===== src/rtl/bus_sram_target.sv =====
// Bus target that maps a word-addressed window at Base onto an external
// synchronous single-port SRAM. It serves single and burst reads and writes.
// All bus outputs stay at zero unless this target is driving them, so several
// targets can share the bus through an OR.
module bus_sram_target #(
  parameter logic [31:0] Base      = 32'h50000000,
  parameter int          AddrWidth = 9
) (
  input  logic                 clock,
  input  logic                 reset,
  input  logic [31:0]          address_dataIN,
  input  logic [3:0]           byte_enableIN,
  input  logic [7:0]           burst_sizeIN,
  input  logic                 read_n_writeIN,
  input  logic                 begin_transactionIN,
  input  logic                 end_transactionIN,
  input  logic                 data_validIN,
  input  logic                 busyIN,
  input  logic                 errorIN,
  output logic [31:0]          address_dataOUT,
  output logic                 end_transactionOUT,
  output logic                 data_validOUT,
  output logic                 busyOUT,
  output logic                 errorOUT,
  output logic [AddrWidth-1:0] memAddress,
  output logic [31:0]          memDataIn,
  output logic                 memWriteEnable,
  output logic [3:0]           memByteEnable,
  input  logic [31:0]          memDataOut
);

  localparam int          TagLo  = AddrWidth + 2;
  localparam logic [31:0] MaxIdx = (32'd1 << AddrWidth) - 32'd1;

  typedef enum logic [2:0] {
    IDLE,
    WRITE_DATA,
    READ_FETCH,
    READ_DATA,
    READ_END,
    ERROR
  } state_t;

  state_t               state_q, state_d;
  logic [AddrWidth-1:0] idx_q, idx_d;
  logic [8:0]           cnt_q, cnt_d;     // one bit wider than burst so the count past the last beat fits
  logic [7:0]           burst_q, burst_d;
  logic [3:0]           be_q, be_d;

  logic        hit;
  logic [31:0] last_idx;
  logic        out_of_range;
  logic        last_beat;
  logic        wr_beat;

  // The tag compare ignores byte-offset bits; the range check uses 32-bit math so the sum cannot wrap.
  assign hit          = begin_transactionIN && (address_dataIN[31:TagLo] == Base[31:TagLo]);
  assign last_idx     = 32'(address_dataIN[AddrWidth+1:2]) + 32'(burst_sizeIN);
  assign out_of_range = last_idx > MaxIdx;
  assign last_beat    = cnt_q == {1'b0, burst_q};
  assign wr_beat      = (state_q == WRITE_DATA) && data_validIN && !errorIN &&
                        (cnt_q <= {1'b0, burst_q});

  // Next-state, transaction capture and beat/index advance.
  always_comb begin
    state_d = state_q;
    idx_d   = idx_q;
    cnt_d   = cnt_q;
    burst_d = burst_q;
    be_d    = be_q;
    if (errorIN) begin
      state_d = IDLE;
    end else begin
      case (state_q)
        IDLE: begin
          if (hit) begin
            idx_d   = address_dataIN[AddrWidth+1:2];
            be_d    = byte_enableIN;
            burst_d = burst_sizeIN;
            cnt_d   = '0;
            if (out_of_range)        state_d = ERROR;
            else if (read_n_writeIN) state_d = READ_FETCH;
            else                     state_d = WRITE_DATA;
          end
        end
        WRITE_DATA: begin
          if (wr_beat) begin
            cnt_d = cnt_q + 9'd1;
            // Stop the index at the final word so it never steps past the window.
            if (!last_beat) idx_d = idx_q + AddrWidth'(1);
          end
          if (end_transactionIN) state_d = IDLE;
        end
        READ_FETCH: state_d = READ_DATA;
        READ_DATA: begin
          if (!busyIN) begin
            if (last_beat) begin
              state_d = READ_END;
            end else begin
              idx_d   = idx_q + AddrWidth'(1);
              cnt_d   = cnt_q + 9'd1;
              state_d = READ_FETCH;
            end
          end
        end
        READ_END: state_d = IDLE;
        ERROR:    state_d = IDLE;
        default:  state_d = IDLE;
      endcase
    end
  end

  // Bus and SRAM outputs; everything is zero unless the current state drives it, and an abort silences all.
  always_comb begin
    address_dataOUT    = '0;
    end_transactionOUT = 1'b0;
    data_validOUT      = 1'b0;
    errorOUT           = 1'b0;
    memAddress         = '0;
    memDataIn          = '0;
    memWriteEnable     = 1'b0;
    memByteEnable      = '0;
    if (!errorIN) begin
      case (state_q)
        WRITE_DATA: begin
          memAddress = idx_q;
          if (wr_beat) begin
            memWriteEnable = 1'b1;
            memDataIn      = address_dataIN;
            memByteEnable  = be_q;
          end
        end
        READ_FETCH: memAddress = idx_q;
        READ_DATA: begin
          memAddress      = idx_q;
          data_validOUT   = 1'b1;
          address_dataOUT = memDataOut;
        end
        READ_END: end_transactionOUT = 1'b1;
        ERROR:    errorOUT = 1'b1;
        default: ;
      endcase
    end
  end

  assign busyOUT = 1'b0;

  // State and transaction registers; reset clears them immediately.
  always_ff @(posedge clock or negedge reset) begin
    if (!reset) begin
      state_q <= IDLE;
      idx_q   <= '0;
      cnt_q   <= '0;
      burst_q <= '0;
      be_q    <= '0;
    end else begin
      state_q <= state_d;
      idx_q   <= idx_d;
      cnt_q   <= cnt_d;
      burst_q <= burst_d;
      be_q    <= be_d;
    end
  end

endmodule

===== config.mk =====
export PLATFORM = ihp-sg13g2
export DESIGN_NAME = bus_sram_target
export DESIGN_NICKNAME = d
export VERILOG_FILES = /design/src/rtl/bus_sram_target.sv
export SDC_FILE = /design/constraint.sdc
export NUM_CORES = 1
export LEC_CHECK = 0
export ABC_AREA = 1
export ABC_CLOCK_PERIOD_IN_PS = 1350
export BUFFER_PORTS_ARGS = -buffer_cell sg13g2_buf_4
export CORE_MARGIN = 20
export CORE_UTILIZATION = 30
export CTS_BUF_LIST = sg13g2_buf_8
export DETAILED_ROUTE_END_ITERATION = 8
export GPL_TIMING_DRIVEN = 0
export PLACE_DENSITY_LB_ADDON = 0.12
export SLEW_MARGIN = 0
export SYNTH_ARGS = -nofsm -noshare
export SYNTH_HDL_FRONTEND = slang
export SYNTH_SLANG_ARGS = --single-unit

===== constraint.sdc =====
create_clock -name clock -period 1.35 [get_ports clock]
set_input_delay 0.0675 -clock clock [delete_from_list [all_inputs] [get_ports clock]]
set_output_delay 0.0675 -clock clock [all_outputs]
set_load 0.005 [all_outputs]

==> results of run 1 <==
[worst reg2reg max path: cells and delay by family (launching register included)]
kind | cells | stage delay (ps)
buffers and inverters | 5 | 410
flip-flops | 1 | 210
AND/OR/NAND/NOR | 10 | 870
[power groups by stage]
stage	Combinational, uW	Sequential (uW)	Clock [uW]
floorplan	875	1660	0
global placement	1400	1690	0
detailed placement	1490	1690	0
CTS	1760	1690	843
global route	2050	1710	886
finish	1900	1690	823
[registers in the layout, summed over array words and instances, names as in the netlist]
| register | cells |
|---|---|
| be_q | 4 |
| idx_q | 9 |
| burst_q | 8 |
| cnt_q | 9 |
| state_q | 3 |
[per-stage QoR]
stage	setup TNS, ps	setup slack (ps)	hold WS [ps]	area [um^2]
CTS	-10370	-230.1	71.15	8395
global placement	-8330	-197.4	257.9	7379
finish	-9226	-241.8	80.76	9009
floorplan	0	148.6	164.5	4999
detailed placement	-21060	-610.6	259.1	7568
global route	-15880	-357.1	67.87	9009
[worst min-delay path by stage]
stage	startpoint	slack (ps)	end
after global routing	read_n_writeIN	70	state_q[1]$_DFFE_PN0P_
after CTS	read_n_writeIN	70	state_q[1]$_DFFE_PN0P_
final	read_n_writeIN	80	state_q[1]$_DFFE_PN0P_
after detailed placement	read_n_writeIN	260	state_q[1]$_DFFE_PN0P_
after floorplan	reset	160	be_q[0]$_DFFE_PN0P_
after global placement	read_n_writeIN	260	state_q[1]$_DFFE_PN0P_
[timing repair]
action / 4_1_cts / 5_1_grt
endpoints found under the setup margin: 86 / 85
pin swaps: 11 / 21
setup buffers: 15 / 17
gates resized for setup: 88 / 77
[cells in the mapped netlist, drive strengths merged]
cell type,n,area [um^2]
mux2,8,145.2
dfrbpq,33,1617
tielo,1,7.258
nand2,75,620.5
nand2b,7,63.50
inv,60,333.8
and2,1,9.072
a22oi,2,21.70
o21ai,17,154.2
nand3b,1,12.70
xnor2,5,72.58
nand4,27,293.9
a21oi,11,99.79
nor3,11,121.6
nand3,15,136.1
or4,1,14.52
or2,1,9.072
nor2b,49,444.5
buf,22,239.5
nor4,2,21.77
nor2,72,533.4
and3,1,12.70
a221oi,1,14.52
[logic make-up after synthesis]
| group | after synthesis | synth area share [%] |
|---|---|---|
| AND/OR/NAND/NOR | 263 | 45.88 |
| buffers and inverters | 82 | 11.47 |
| flip-flops | 33 | 32.34 |
| AO/OA/AOI/OAI | 31 | 5.806 |
| multiplexers | 8 | 2.904 |
| XOR/XNOR | 5 | 1.452 |
| other | 1 | 0.1452 |
[area by class of cell]
cell class | count | area (um^2)
Fill cell | 932 | 7038
Timing Repair Buffer | 218 | 3382
Multi-Input combinational cell | 307 | 3034
Sequential cell | 33 | 1635
Inverter | 60 | 353.8
Buffer | 20 | 346.6
Clock buffer | 9 | 212.3
Clock inverter | 7 | 38.10
Tie cell | 1 | 7.258
[routing by layer]
| layer | part of all wire [%] | vias to the layer above |
|---|---|---|
| Metal3 | 46 | 62 |
| Metal5 | 0 | - |
| Metal2 | 52 | 1504 |
| Metal4 | 2.2 | 0 |
| Metal1 | - | 1820 |
==> key figures, run 1 <==
Status
  • Status: finished, violations left
  • Failing checks: setup timing

Logic synthesis
  • FF+latch count, synth: 33
  • Syn nets: 507
  • Synth warn: 1
  • Post-Syn Area: 4999 um^2
  • Register area share after synthesis: 32.34%
  • Avg Cell Area, Syn: 11.82 um^2
  • Yosys cell types: 30
  • Cells after synthesis: 423

GRT
  • Initial antenna violation count: 0
  • Metal2 Track Usage GR: 19.40%
  • Metal4 Usage GRT: 0%
  • Largest net degree at the start of global routing: 9
  • Global-route wire length before repair: 25030 um
  • GR peak layer: Metal2
  • Metal3 GRT Util: 13.02%
  • Remaining Overflow, GRT: 0
  • Global router's overall resource usage: 7.923%
  • Vias in the first global route: 3436

Routing
  • Routed len/inst: 26.18 um
  • Metal4 wire len: 376 um
  • Wire length on Metal3: 7848 um
  • Routed WL: 17150 um
  • Wl on Metal2: 8923 um
  • Via/cell ratio: 5.169
  • # DRC: 0
  • Routed Antenna Nets: 0
  • Via count: 3386
  • DRT iter0 DRCs: 110
  • First drt pass iteration count: 4

Worst setup path
  • Crit path launch: cnt_q[5]$_DFFE_PN0P_
  • Most frequent CP cell: nand2_2
  • WS Path Type: register to register
  • Slowest-stage cell, CP: dfrbpq_2
  • Crit-path cells: inv_4 -> nand2_2 -> nand3_1 -> nor3_2 -> nand4_1 -> nand2_2 -> nand2_2 -> buf_2 -> nand2_2 -> buf_8 -> buf_16 -> nand3_1 -> buf_8 -> nand2_2 -> nand2_2
  • Crit path max fanout: 8
  • Cell depth of the worst flop-to-flop path: 15
  • Data arrival time of the critical path: 1650 ps
  • Buf/Inv on CP: 5
  • Top cell family by delay on the critical path: simple AND/OR/NAND/NOR gates
  • Setup crit end: idx_q[6]$_DFFE_PN0P_
  • Critical path's largest stage delay: 210 ps
  • Worst flop-to-flop path endpoint: idx_q[6]$_DFFE_PN0P_
  • R2r startpoint: cnt_q[5]$_DFFE_PN0P_
  • Worst Path Required: 1400 ps
  • Reg-to-reg slack, setup: -240 ps
  • Worst Setup End Kind: register
  • Worst path depth: 15
  • Crit start category: register

Pwr
  • Cell internal pwr: 3120 uW
  • Power Density: 489.5 nW/um^2
  • Psw: 1289 uW
  • Sw Share: 29.23%
  • Tot Pwr: 4410 uW
  • Clock Power Share: 18.7%
  • Combinational fraction of design power: 43.0%
  • LEAKAGE: 0.5234 uW
  • Sequential share of power: 38.3%
  • VDD IR max: 19.73 mV

Min path
  • Hold path depth: 3
  • HP Class: primary input to register

Timing
  • Worst Clk Skew: 2.589 ps
  • Relative slew slack: 88.89%
  • Number of setup violations in the final report: 56
  • Max-fanout violation count: 0
  • Unrepaired setup endpoints after global routing: yes
  • Fmax: 628.2 MHz
  • Final count of hold timing violations: 0
  • Worst setup margin: -241.8 ps
  • Min Tclk post-route: 1592 ps
  • Worst slew pin tran: 278.6 ps
  • Max Transition Viols Final: 0
  • Crit share post-route: 117.9%

Final layout
  • Commonest cells after routing, fill and taps aside: buf_4 (160), inv_1 (60), nand2_2 (40)
  • Most common cell after layout, fill and taps aside: buf_4
  • Layout area overhead: 80.22%
  • Layout Nets: 734
  • Core Util, Final: 56.14%
  • Antenna diode instance count: 0
  • Share of layout cells above drive strength 1: 48.85%
  • Final Non-Filler Cells: 655

Die
  • I/O pin total: 166
  • Die width: 169.1 um
  • Die H: 169.1 um
  • Core area: 16050 um^2
  • Full die area: 28590 um^2
  • # Taps: 0
  • Initial Util: 31.15%
  • Core Rows: 33

Clock tree
  • Root Buffer: buf_8
  • Reg clk slew, reported paths: 30 ps
  • Post-CTS Hold Buffers: 0
  • H-tree Lvls: 3
  • CTS max path bufs: 2
  • Clock sinks: 33
  • Later-pin clock latency in the skew report: 170 ps
  • CTS tree: built
  • Num CTS Buffers: 9

Place
  • Post-Place Cells: 613
  • IO Port Bufs: 164
  • Routability congestion estimate: 0.6329
  • DP Wirelength: 14350 um

Run
  • Maxcap violations: 0
Power figures use the tool's default switching activity.
==> run 2: changes to the inputs <==
--- a/config.mk
+++ b/config.mk
@@ -6,10 +6,10 @@
 export NUM_CORES = 1
 export LEC_CHECK = 0
 export ABC_AREA = 1
-export ABC_CLOCK_PERIOD_IN_PS = 1350
+export ABC_CLOCK_PERIOD_IN_PS = 1400
 export BUFFER_PORTS_ARGS = -buffer_cell sg13g2_buf_4
 export CORE_MARGIN = 20
-export CORE_UTILIZATION = 30
+export CORE_UTILIZATION = 44
 export CTS_BUF_LIST = sg13g2_buf_8
 export DETAILED_ROUTE_END_ITERATION = 8
 export GPL_TIMING_DRIVEN = 0
==> constraint.sdc (replaced) <==
create_clock -name clock -period 1.4 [get_ports clock]
set_input_delay 0.07 -clock clock [delete_from_list [all_inputs] [get_ports clock]]
set_output_delay 0.07 -clock clock [all_outputs]
set_load 0.005 [all_outputs]
==> run 2 against run 1 <==
The run still ends with setup timing unresolved. Via count is 4.5% higher. Combinational power hardly changed. Wire length is 0.52% higher. Flip-flop and latch count stayed put. Clock skew is 1.9 ps higher. Critical path type is now register to output port. Sequential power is 4% lower. Cell area is 3.0% lower. Register-to-register slack better by 110 ps. Highest routed layer unchanged.
==> key figures, run 2 (same netlist as run 1, synthesis figures left out) <==
Status
  • Status: finished, violations left
  • Failing checks: setup timing

Worst setup path
  • Crit path max fanout: 8
  • Worst Setup End Kind: output port
  • WS Path Type: register to output port
  • Crit start category: register
  • Data arrival time of the critical path: 1470 ps
  • Worst Path Required: 1330 ps

Place
  • Routability congestion estimate: 0.6268
  • DP Wirelength: 14000 um
  • IO Port Bufs: 164
  • Post-Place Cells: 614

Timing
  • Unrepaired setup endpoints after global routing: yes
  • Fmax: 648.2 MHz
  • Worst Clk Skew: 4.445 ps
  • Final count of hold timing violations: 0
  • Crit share post-route: 110.2%
  • Relative slew slack: 90.12%
  • Worst slew pin tran: 247.8 ps
  • Max Transition Viols Final: 0
  • Worst setup margin: -142.8 ps
  • Number of setup violations in the final report: 56
  • Max-fanout violation count: 0
  • Min Tclk post-route: 1543 ps

Pwr
  • LEAKAGE: 0.2312 uW
  • VDD IR max: 7.288 mV
  • Tot Pwr: 4272 uW
  • Power Density: 488.9 nW/um^2

Die
  • Full die area: 21490 um^2
  • Die H: 146.6 um
  • I/O pin total: 166
  • Initial Util: 46.17%
  • Die width: 146.6 um
  • Core Rows: 27
  • # Taps: 0
  • Core area: 10830 um^2

Min path
  • HP Class: primary input to register

Routing
  • Via count: 3537
  • DRT iter0 DRCs: 264
  • Via/cell ratio: 5.400
  • First drt pass iteration count: 4
  • # DRC: 0
  • Routed WL: 17240 um
  • Routed len/inst: 26.32 um
  • Routed Antenna Nets: 0

Clock tree
  • CTS tree: built
  • H-tree Lvls: 3
  • Root Buffer: buf_8
  • Post-CTS Hold Buffers: 0
  • Clock sinks: 33
  • Reg clk slew, reported paths: 30 ps
  • CTS max path bufs: 2
  • Num CTS Buffers: 9
  • Later-pin clock latency in the skew report: 170 ps

Final layout
  • Final Non-Filler Cells: 655
  • Core Util, Final: 80.71%
  • Antenna diode instance count: 0
  • Layout Nets: 734
  • Layout area overhead: 74.81%
  • Fillers: 432
  • Share of layout cells above drive strength 1: 46.72%
  • Most common cell after layout, fill and taps aside: buf_4
  • Top Registers: cnt_q: 9 flops, idx_q: 9 flops, burst_q: 8 flops
  • Commonest cells after routing, fill and taps aside: buf_4 (165), inv_1 (57), nor2_1 (44)

GRT
  • Global-route wire length before repair: 25490 um
  • Global router's overall resource usage: 10.79%
  • Largest net degree at the start of global routing: 9
  • Initial antenna violation count: 0
  • Vias in the first global route: 3515
  • Remaining Overflow, GRT: 0

Run
  • Maxcap violations: 0
## run 2: where the power goes
| part | internal [uW] | switching, uW |
|---|---|---|
| logic | 1000 | 869 |
| registers | 1520 | 106 |
| clock network | 486 | 284 |
## run 2: area by class of cell
type | count | area, um^2 | area share [%]
sequential | 33 | 1635 | 18.71
multi-input combinational | 307 | 2974 | 34.03
tie | 1 | 7.258 | 0.08306
timing repair buffer | 218 | 3197 | 36.59
inverter | 60 | 348.4 | 3.987
buffer | 20 | 326.6 | 3.738
clock inverter | 7 | 38.10 | 0.4360
clock buffer | 9 | 212.3 | 2.429
## run 2: layer usage
metal / vias up / share of wire [%] / track usage, % / routed length, um
Metal5: - / 0 / 0 / 0
Metal4: 0 / 4.0 / 0.1504 / 691
Metal3: 111 / 46 / 17.74 / 8009
Metal2: 1599 / 50 / 26.30 / 8537
Metal1: 1827 / - / - / -
## run 2: worst paths after layout
| kind | startpoint | end | slack [ps] | depth (start not counted) |
|---|---|---|---|---|
| min in group asynchronous | reset | burst_q[6]$_DFFE_PN0P_ | 220 | 2 |
| min | byte_enableIN[1] | be_q[1]$_DFFE_PN0P_ | 100 | 2 |
| max in group asynchronous | reset | idx_q[5]$_DFFE_PN0P_ | 810 | 3 |
| min reg2reg | idx_q[3]$_DFFE_PN0P_ | idx_q[3]$_DFFE_PN0P_ | 290 | 2 |
| max | state_q[0]$_DFFE_PN0P_ | memDataIn[5] | -140 | 14 |
| max reg2reg | state_q[0]$_DFFE_PN0P_ | idx_q[4]$_DFFE_PN0P_ | -130 | 15 |
## run 2: what timing repair did
action	CTS	global route
endpoints found under the setup margin	65	85
gates resized for setup	96	38
pin swaps	24	9
setup buffers	23	6
## run 2: per-stage QoR
stage / setup slack (ps) / TNS [ps] / hold slack (ps) / instance area, um^2
after global placement: -44.08 / -1044 / 263.5 / 7379
after CTS: -151.8 / -5188 / 81.77 / 8568
after detailed placement: -507.9 / -12600 / 265.6 / 7575
after global routing: -258.0 / -12230 / 83.80 / 8738
after floorplan: 198.6 / 0 / 167.0 / 4999
final: -142.8 / -5845 / 97.43 / 8738
## run 2: critical path, cell delays in order, from the launching register on
cell,delay [ps]
dfrbpq_2,220
inv_2,60
nor2_2,80
inv_2,70
buf_4,110
nor2_2,80
nand3_1,90
inv_1,60
nand2_2,70
buf_8,90
buf_16,80
buf_16,70
buf_16,70
nor2_2,50
buf_4,100
==> run 3: changes to the inputs <==
--- a/config.mk
+++ b/config.mk
@@ -8,8 +8,11 @@
 export ABC_AREA = 1
 export ABC_CLOCK_PERIOD_IN_PS = 1400
 export BUFFER_PORTS_ARGS = -buffer_cell sg13g2_buf_4
+export CAP_MARGIN = 30
+export CELL_PAD_IN_SITES_DETAIL_PLACEMENT = 0
+export CELL_PAD_IN_SITES_GLOBAL_PLACEMENT = 1
 export CORE_MARGIN = 20
-export CORE_UTILIZATION = 44
+export CORE_UTILIZATION = 31
 export CTS_BUF_LIST = sg13g2_buf_8
 export DETAILED_ROUTE_END_ITERATION = 8
 export GPL_TIMING_DRIVEN = 0
==> run 3 against run 2 <==
The flow still finishes with violations (setup timing). Register-to-register slack better by 30 ps. Hold slack got worse by 3.4 ps. Utilization decreased by 24 points. Clock-buffer cell count did not move. Global-route usage down 3.0 points. Critical path depth did not move. Cell area rose by 0.19%. Non-clock buffer count shrank 1. Critical endpoint is now idx_q[0]$_DFFE_PN0P_.
==> key figures, run 3 (same netlist as run 1, synthesis figures left out) <==
Die
  • Core Rows: 32
  • Die width: 167.0 um
  • Die H: 167.0 um
  • # Taps: 0
  • Initial Util: 32.61%
  • Full die area: 27880 um^2
  • I/O pin total: 166
  • Core area: 15330 um^2

Place
  • IO Port Bufs: 164
  • DP Wirelength: 14190 um
  • Dpl ws: -530.1 ps
  • Routability congestion estimate: 0.5978
  • Placement Cell Area: 7568 um^2

Timing
  • Worst slew pin tran: 249.3 ps
  • Max-fanout violation count: 0
  • Max Transition Viols Final: 0
  • Worst Clk Skew: 4.093 ps
  • Unrepaired setup endpoints after global routing: yes
  • Final count of hold timing violations: 0
  • Fmax: 667.3 MHz
  • Min Tclk post-route: 1498 ps
  • Hold WS: 94.07 ps
  • Worst setup margin: -98.49 ps
  • Crit share post-route: 107.0%
  • Relative slew slack: 90.06%
  • Number of setup violations in the final report: 53

Min path
  • HP Class: primary input to register
  • Hold path depth: 2

Routing
  • Via count: 3385
  • Wire length on Metal3: 7108 um
  • Routed Antenna Nets: 0
  • # DRC: 0
  • Via/cell ratio: 5.176
  • Wl on Metal2: 9215 um
  • First drt pass iteration count: 5
  • Routed len/inst: 25.30 um
  • DRT iter0 DRCs: 107
  • Metal4 wire len: 226 um
  • Routed WL: 16550 um

Worst setup path
  • WS Path Type: register to register
  • Crit path max fanout: 8
  • Worst Path Required: 1450 ps
  • Data arrival time of the critical path: 1550 ps
  • Cell depth of the worst flop-to-flop path: 14
  • Critical path's largest stage delay: 210 ps
  • Worst Setup End Kind: register
  • Most frequent CP cell: nand2_2
  • Slowest-stage cell, CP: dfrbpq_2
  • Crit-path cells: inv_4 -> nand2_2 -> nand3_1 -> nor3_2 -> nand4_1 -> buf_1 -> nand2b_1 -> buf_2 -> buf_8 -> nand3_1 -> buf_4 -> buf_1 -> nand2_2 -> nand2_2
  • Crit start category: register

GRT
  • Metal3 GRT Util: 12.36%
  • GR peak layer: Metal2
  • Metal2 Track Usage GR: 19.81%
  • Initial antenna violation count: 0
  • Largest net degree at the start of global routing: 9
  • Global router's overall resource usage: 7.826%
  • Remaining Overflow, GRT: 0
  • Global-route wire length before repair: 24740 um
  • Metal4 Usage GRT: 0%
  • Vias in the first global route: 3447

Pwr
  • Psw: 1236 uW
  • Power Density: 486.0 nW/um^2
  • Tot Pwr: 4255 uW
  • Sw Share: 29.06%
  • VDD IR max: 6.856 mV
  • LEAKAGE: 0.4954 uW
  • Cell internal pwr: 3018 uW
  • Sequential share of power: 38.2%
  • Clock Power Share: 18.1%
  • Combinational fraction of design power: 43.7%

Final layout
  • Layout area overhead: 75.14%
  • Commonest cells after routing, fill and taps aside: buf_4 (166), inv_1 (61), nor2b_1 (42)
  • Fin area: 8754 um^2
  • Antenna diode instance count: 0
  • Top Registers: cnt_q: 9 flops, idx_q: 9 flops, burst_q: 8 flops
  • Most common cell after layout, fill and taps aside: buf_4
  • Share of layout cells above drive strength 1: 46.64%
  • Layout Nets: 733

Clock tree
  • Num CTS Buffers: 9
  • Post-CTS Hold Buffers: 0
  • Clock sinks: 33
  • CTS tree: built
  • Reg clk slew, reported paths: 30 ps
  • CTS max path bufs: 2
  • H-tree Lvls: 3
  • Root Buffer: buf_8
  • Later-pin clock latency in the skew report: 170 ps

Run
  • Maxcap violations: 0

Status
  • Failing checks: setup timing
  • Status: finished, violations left
## run 3: changes by cell type in the layout (fill, tap and decap cells not counted), sizes merged
| cell | change |
|---|---|
| buf | -1 |
## run 3: metrics by stage
step | util [%] | std cells | setup TNS, ps
final | 57.11 | 654 | -3039
after global routing | 57.11 | 654 | -8770
after CTS | 54.77 | 641 | -4844
after detailed placement | 49.37 | 613 | -13170
after global placement | 48.14 | 587 | -4234
after floorplan | - | 423 | 0
## run 3: cell type report
type	count	area (um^2)
plain buffers	21	379.2
clock buffers	9	212.3
clock inverters	7	38.10
fillers	866	6574
inverters	60	344.7
multi-input cells	307	2992
flip-flops and latches	33	1633
tie cells	1	7.258
repair buffers	216	3148
## run 3: per-layer routing
layer   up-vias  share of wire [%]
Metal4        0                1.4
Metal3       46                 43
Metal5        -                  0
Metal1     1830                  -
Metal2     1509                 56
## run 3: worst paths after layout
| kind | endpoint | slack [ps] | startpoint |
|---|---|---|---|
| worst max-delay path | idx_q[0]$_DFFE_PN0P_ | -100 | cnt_q[6]$_DFFE_PN0P_ |
| worst min-delay path | be_q[3]$_DFFE_PN0P_ | 90 | byte_enableIN[3] |
| worst max register to register | idx_q[0]$_DFFE_PN0P_ | -100 | cnt_q[6]$_DFFE_PN0P_ |
| worst min register to register | idx_q[3]$_DFFE_PN0P_ | 290 | idx_q[3]$_DFFE_PN0P_ |
| max in group asynchronous | burst_q[2]$_DFFE_PN0P_ | 580 | reset |
| min in group asynchronous | state_q[0]$_DFFE_PN0P_ | 260 | reset |
## run 3: critical path: cells and delay by family (launching register included)
kind	cells	cell delay [ps]
simple gates	8	620
buf+inv	6	540
flops	1	210
## run 3: power by group through the flow
stage | logic [uW] | clock network, uW | registers (uW)
after CTS | 1780 | 789 | 1620
after global routing | 2000 | 833 | 1640
final | 1860 | 772 | 1620
after floorplan | 843 | 0 | 1610
after detailed placement | 1450 | 0 | 1630
after global placement | 1360 | 0 | 1630
## run 3: what timing repair did
item | CTS | global route
pin swaps | 18 | 15
setup buffers | 13 | 15
resized for setup | 80 | 60
hold endpoints to repair | 0 | 0
endpoints found under the setup margin | 78 | 85
